### src/rtl/key_note_player_pkg.sv
// key_note_pkg: shared constants and types for the key-to-note player.
//   NOTE_FREQ   - chromatic note frequencies C4..D#5 in Hz, indexed by key number
//   state_t     - player FSM encoding (IDLE / PLAY / TAIL)
//   half_period - elaboration-time helper: clock cycles per half wave of a note
package key_note_pkg;

    localparam int NUM_NOTES = 16;

    localparam int NOTE_FREQ [0:NUM_NOTES-1] = '{
        262, 277, 294, 311, 330, 349, 370, 392,
        415, 440, 466, 494, 523, 554, 587, 622
    };

    typedef enum logic [1:0] {
        S_IDLE = 2'd0,
        S_PLAY = 2'd1,
        S_TAIL = 2'd2
    } state_t;

    // Truncating division; the caller narrows the result to its counter width.
    function automatic logic [31:0] half_period(input int unsigned clk_freq,
                                                input int unsigned freq);
        return 32'(clk_freq / (2 * freq));
    endfunction

endpackage

### src/rtl/key_note_player_tone_gen.sv
// key_note_player_tone_gen: half-period counter driving a 50%-duty square wave.
//   clk, rst_n  - clock, synchronous active-low reset
//   i_load      - latch i_half, clear the counter, force the output low
//   i_run       - count and toggle; when low (and not loading) the output is held low
//   i_half      - half period in clock cycles (must be >= 1)
//   o_buzzer    - square-wave output
module key_note_player_tone_gen
    import key_note_pkg::*;
#(
    parameter int PERIOD_W = 20
) (
    input  logic                clk,
    input  logic                rst_n,
    input  logic                i_load,
    input  logic                i_run,
    input  logic [PERIOD_W-1:0] i_half,
    output logic                o_buzzer
);

    logic [PERIOD_W-1:0] r_half;
    logic [PERIOD_W-1:0] r_cnt;
    logic                r_buzzer;
    logic                w_wrap;

    assign w_wrap   = (r_cnt == r_half - PERIOD_W'(1));
    assign o_buzzer = r_buzzer;

    always_ff @(posedge clk) begin
        if (!rst_n) begin
            r_half   <= '0;
            r_cnt    <= '0;
            r_buzzer <= 1'b0;
        end else if (i_load) begin
            r_half   <= i_half;
            r_cnt    <= '0;
            r_buzzer <= 1'b0;
        end else if (i_run) begin
            if (w_wrap) begin
                r_cnt    <= '0;
                r_buzzer <= ~r_buzzer;
            end else begin
                r_cnt <= r_cnt + PERIOD_W'(1);
            end
        end else begin
            r_cnt    <= '0;
            r_buzzer <= 1'b0;
        end
    end

endmodule

### src/rtl/key_note_player.sv
// key_note_player: plays the lowest pressed keypad key as a square-wave tone.
//   clk, rst_n - clock, synchronous active-low reset
//   enable     - low forces IDLE on the next edge (beats key_evt)
//   key_evt    - one-cycle key-press event from the keypad
//   key[15:0]  - held-key bitmap; lowest set bit selects the note
//   octave     - up-shift 0..3 applied to the note at start
//   buzzer     - 50%-duty square wave to the buzzer pad
//   playing    - high while in PLAY or TAIL
//   note_idx   - index of the current (or last) note
//
// Valid/ready note: there is no handshake; key_evt is a fire-and-forget pulse
// that is acted on in the cycle it is high, and outputs are registered.
module key_note_player
    import key_note_pkg::*;
#(
    parameter int CLK_FREQ   = 50_000_000,
    parameter int MIN_CYCLES = 2_500_000,
    parameter int PERIOD_W   = 20,
    parameter int MIN_W      = 22
) (
    input  logic        clk,
    input  logic        rst_n,
    input  logic        enable,
    input  logic        key_evt,
    input  logic [15:0] key,
    input  logic [1:0]  octave,
    output logic        buzzer,
    output logic        playing,
    output logic [3:0]  note_idx
);

    state_t              r_state;
    state_t              w_next;
    logic [3:0]          r_note_idx;
    logic [MIN_W-1:0]    r_min_cnt;

    logic [PERIOD_W-1:0] w_hp_table [NUM_NOTES];
    logic [3:0]          w_sel;
    logic [PERIOD_W-1:0] w_shifted;
    logic [PERIOD_W-1:0] w_half;
    logic                w_start;
    logic                w_min_done;
    logic                w_released;
    logic                w_load;
    logic                w_run;
    logic                w_buzzer;

    // Half-period per note at octave 0, fixed at elaboration.
    for (genvar gi = 0; gi < NUM_NOTES; gi++) begin : g_hp_table
        assign w_hp_table[gi] = PERIOD_W'(half_period(CLK_FREQ, NOTE_FREQ[gi]));
    end

    // Lowest set bit wins: scan downwards so the last hit is the lowest index.
    always_comb begin
        w_sel = '0;
        for (int i = NUM_NOTES - 1; i >= 0; i--) begin
            if (key[i]) begin
                w_sel = 4'(i);
            end
        end
    end

    // The octave only affects the half period, which the tone generator
    // latches on load, so it needs no separate register here.
    assign w_shifted  = w_hp_table[w_sel] >> octave;
    assign w_half     = (w_shifted == '0) ? PERIOD_W'(1) : w_shifted;

    assign w_start    = key_evt && (key != 16'h0000);
    assign w_min_done = (r_min_cnt >= MIN_W'(MIN_CYCLES));
    assign w_released = !key[r_note_idx];

    // Priority: disable, then (re)trigger, then release/tail handling.
    always_comb begin
        w_next = r_state;
        w_load = 1'b0;
        if (!enable) begin
            w_next = S_IDLE;
        end else if (w_start) begin
            w_next = S_PLAY;
            w_load = 1'b1;
        end else begin
            case (r_state)
                S_PLAY: begin
                    if (w_released) begin
                        w_next = w_min_done ? S_IDLE : S_TAIL;
                    end
                end
                S_TAIL: begin
                    if (w_min_done) begin
                        w_next = S_IDLE;
                    end
                end
                default: w_next = S_IDLE;
            endcase
        end
        // Keep the tone running only while a note continues through this edge;
        // leaving to IDLE clears the buzzer on the same edge.
        w_run = (r_state != S_IDLE) && (w_next != S_IDLE) && !w_load;
    end

    always_ff @(posedge clk) begin
        if (!rst_n) begin
            r_state    <= S_IDLE;
            r_note_idx <= '0;
            r_min_cnt  <= '0;
        end else begin
            r_state <= w_next;
            if (w_load) begin
                r_note_idx <= w_sel;
                r_min_cnt  <= '0;
            end else if (w_run) begin
                if (!w_min_done) begin
                    r_min_cnt <= r_min_cnt + MIN_W'(1);
                end
            end else begin
                r_min_cnt <= '0;
            end
        end
    end

    key_note_player_tone_gen #(
        .PERIOD_W (PERIOD_W)
    ) u_tone_gen (
        .clk      (clk),
        .rst_n    (rst_n),
        .i_load   (w_load),
        .i_run    (w_run),
        .i_half   (w_half),
        .o_buzzer (w_buzzer)
    );

    assign buzzer   = w_buzzer;
    assign playing  = (r_state != S_IDLE);
    assign note_idx = r_note_idx;

endmodule

### config.mk
export PLATFORM = asap7
export DESIGN_NAME = key_note_player
export DESIGN_NICKNAME = d
export VERILOG_FILES = /design/src/rtl/key_note_player_pkg.sv /design/src/rtl/key_note_player_tone_gen.sv /design/src/rtl/key_note_player.sv
export SDC_FILE = /design/constraint.sdc
export NUM_CORES = 1
export LEC_CHECK = 0
export BUFFER_PORTS_ARGS = -buffer_cell BUFx2_ASAP7_75t_R
export CAP_MARGIN = 20
export CORE_MARGIN = 2.5
export CORE_UTILIZATION = 24
export CORNER = TC
export CTS_CLUSTER_DIAMETER = 5
export CTS_CLUSTER_SIZE = 16
export DETAILED_ROUTE_END_ITERATION = 7
export PLACE_DENSITY = 0.47
export SLEW_MARGIN = 40
export SYNTH_ARGS = -nofsm -noshare
export SYNTH_HDL_FRONTEND = slang
export SYNTH_HIERARCHICAL = 1
export SYNTH_MINIMUM_KEEP_SIZE = 0
export SYNTH_SLANG_ARGS = --single-unit
### constraint.sdc
# times in ps, capacitances in fF
create_clock -name clk -period 420 [get_ports clk]
set_input_delay 63 -clock clk [delete_from_list [all_inputs] [get_ports clk]]
set_output_delay 63 -clock clk [all_outputs]
set_load 1 [all_outputs]
==> results.json <==
{
  "portBuffers": 27,
  "hpwlAfterDp_um": 1280,
  "synthTopCellsByArea": "DFFHQNx1 (26%), NAND2x1 (7.4%), OA211x2 (7.0%)",
  "cap_violations": 0,
  "use_m2_pct": 9.04,
  "grt_usage_pct": 3.71,
  "crit_start": "r_min_cnt[7]",
  "overflow": 0,
  "cts_root_buffer": "BUFx4",
  "drv_slew": 0,
  "clk_pin_slew_ps": 27,
  "power_density_nw_per_um2": 6160,
  "cts_resized": 0,
  "routed_wl_um": 1640,
  "ant_nets": 0,
  "dieArea_um2": 531,
  "crit_required_ps": 473,
  "die_y_um": 23.1,
  "ys_async_sr_fraction_pct": 0,
  "top_usage_layer": "M2",
  "max-slew-margin-rel_pct": 61.4,
  "yosys_most_used_dff": "DFFHQNx1",
  "fin_nets": 691,
  "reg2reg_slack_ps": 28,
  "antenna_cells": 0,
  "place_inst": 790,
  "drive_gt1_share_pct": 37.8,
  "rsz0062_at_grt": "false",
  "fp-row-count": 66,
  "clock_skew_ps": 4.72,
  "final_area_um2": 87.4,
  "power.switching_uw": 141,
  "outcome": "completed",
  "fp.dieW_um": 23.1,
  "grt_start_max_net_pins": 41,
  "hp-class": "in2reg",
  "startpoint_type": "flip-flop",
  "hold_start": "enable",
  "cts_tree": "done",
  "final_util_pct": 27.3,
  "leakagePower_uw": 0.0770,
  "swShare_pct": 26.2,
  "final.min_clock_period_ps": 392,
  "clockBufferDepth": 2,
  "cts_hold_buffers": 0,
  "grt_pass1_wl_um": 2640,
  "synth.largest_area_cell": "DFFHQNx1",
  "fin_crit_sh_pct": 93.4,
  "drc": 0,
  "synthDistinctLibCells": 44,
  "insertion_delay_ps": 65,
  "first_pass_iters": 4,
  "r2r_start": "r_min_cnt[7]",
  "ys_seq_area_share_pct": 25.7,
  "wl_per_cell_um": 2.04,
  "cts_buffers": 9,
  "vias": 5754,
  "cp.arrival_ps": 445,
  "fin_tns_setup_ps": 0,
  "pin_count": 28,
  "final_cells": 806,
  "avgSynthCellArea_um2": 0.124,
  "start_util_pct": 24.4,
  "cts_setup_buffers": 0,
  "crit_path_end_kind": "flip-flop",
  "synth_top_area_share_pct": 25.7,
  "syn_area_um2": 78.2,
  "m3_usage_pct": 7.11,
  "grt_pass1_vias": 5122,
  "vias_per_cell": 7.14,
  "synthCells": 631,
  "peakVddDrop_v": 0.00229,
  "setup_viol": 0,
  "drtIter0Drc": 189,
  "yosysMostFrequentCell": "DFFHQNx1",
  "htreeDepth": 3,
  "seq_power_share_pct": 38.0,
  "placed_cell_area_um2": 84.4,
  "synthTopCellsByCount": "DFFHQNx1 (69), NAND2x1 (66), AND3x1 (56)",
  "intPower_uw": 397,
  "hold_viol_final": 0,
  "fmaxAchievable_ghz": 2.55,
  "power_frac_comb_pct": 21.7,
  "area_growth_pct": 11.7,
  "cp_max_fo": 8,
  "yosysWarnings": 33,
  "cts.sinks": 69,
  "pwr-share-clk_pct": 40.3,
  "critPathKind": "reg2reg",
  "routabilityCongestion": 0.538,
  "coreArea_um2": 320,
  "tightest_slew_ps": 124,
  "synth-seq-cells": 69,
  "m4_usage_pct": 0.909
}
[final timing paths]
kind                                       to  cells after the start
worst min-delay path               r_state[0]                      2
worst min register to register  r_min_cnt[21]                      1
worst max-delay path            r_min_cnt[20]                      9
worst max register to register  r_min_cnt[20]                      9
[cells by family (layout without fill, tap and decap cells)]
family                 count (synthesis)  count (layout)  share of synthesized area [%]
AND/OR/NAND/NOR                      279             279                           33.6
AO/OA/AOI/OAI                        178             178                           27.7
flip-flops                            69              69                           25.7
buffers and inverters                 68             109                           5.57
XOR/XNOR                              36              36                           7.40
other                                  1               3                         0.0559
[routing by layer]
layer  vias up  wire, µm
M7           -         0
M6           0         0
M5           0        32
M4          29        84
M3         191       785
M2        3138       739
M1        2396         -
[sequential cells by signal, summed over array words and instances, names as in the netlist]
register and count:
u_tone_gen/o_buzzer 1, note_idx 4, r_state 2, r_min_cnt 22
u_tone_gen/r_cnt 20, u_tone_gen/r_half 20
[power groups by stage]
stage                     clock network (µW)  logic [µW]  registers, µW
final                                    217         117            205
after global routing                     227         123            205
after CTS                                221         117            205
after detailed placement                   0         117            213
after global placement                     0         117            213
after floorplan                            0        95.7            213
[worst max-delay path: stages, from the launching register on]
cell      delay (ps)
DFFHQNx1          69
AO211x2           33
AO21x1            18
AO21x1            19
AOI211x1          33
BUFx3             39
OR5x1             60
OR5x1             62
OAI21x1           16
AND3x2            28
[layout by cell type (no fill, tap or decap), types with 9 or more instances in the layout]
cell type  count
AO21x1        34
OR3x1         37
AND3x1        56
OR5x1          9
BUFx2         28
INVx1         30
OA211x2       47
AOI21x1        9
OA21x2        21
OAI21x1       21
AO221x1       16
BUFx4          9
AND2x2        27
DFFHQNx1      69
BUFx3         33
XNOR2x2       17
NAND2x1       66
OR4x1         13
OR2x2         25
XOR2x2        18
AND4x1        10
NOR2x1        15
[through the flow]
| step | setup WS [ps] | hold slack (ps) | power [µW] |
|---|---|---|---|
| final | 27.5 | 23.2 | 538 |
| after global routing | 11.4 | 18.0 | 554 |
| after CTS | 26.2 | 19.9 | 542 |
| after detailed placement | 1.91 | 55.6 | 330 |
| after global placement | 4.90 | 55.1 | 330 |
| after floorplan | 24.6 | 52.6 | 309 |
[area by class of cell]
| cell class | count | area [µm²] |
|---|---|---|
| clock buffers | 14 | 2.74 |
| clock inverters | 2 | 0.233 |
| fillers | 1489 | 233 |
| inverters | 30 | 1.31 |
| multi-input cells | 493 | 53.7 |
| flip-flops and latches | 69 | 20.1 |
| well taps | 132 | 3.85 |
| tie cells | 3 | 0.131 |
| repair buffers | 63 | 5.29 |
(Power assumes the default switching activity.)
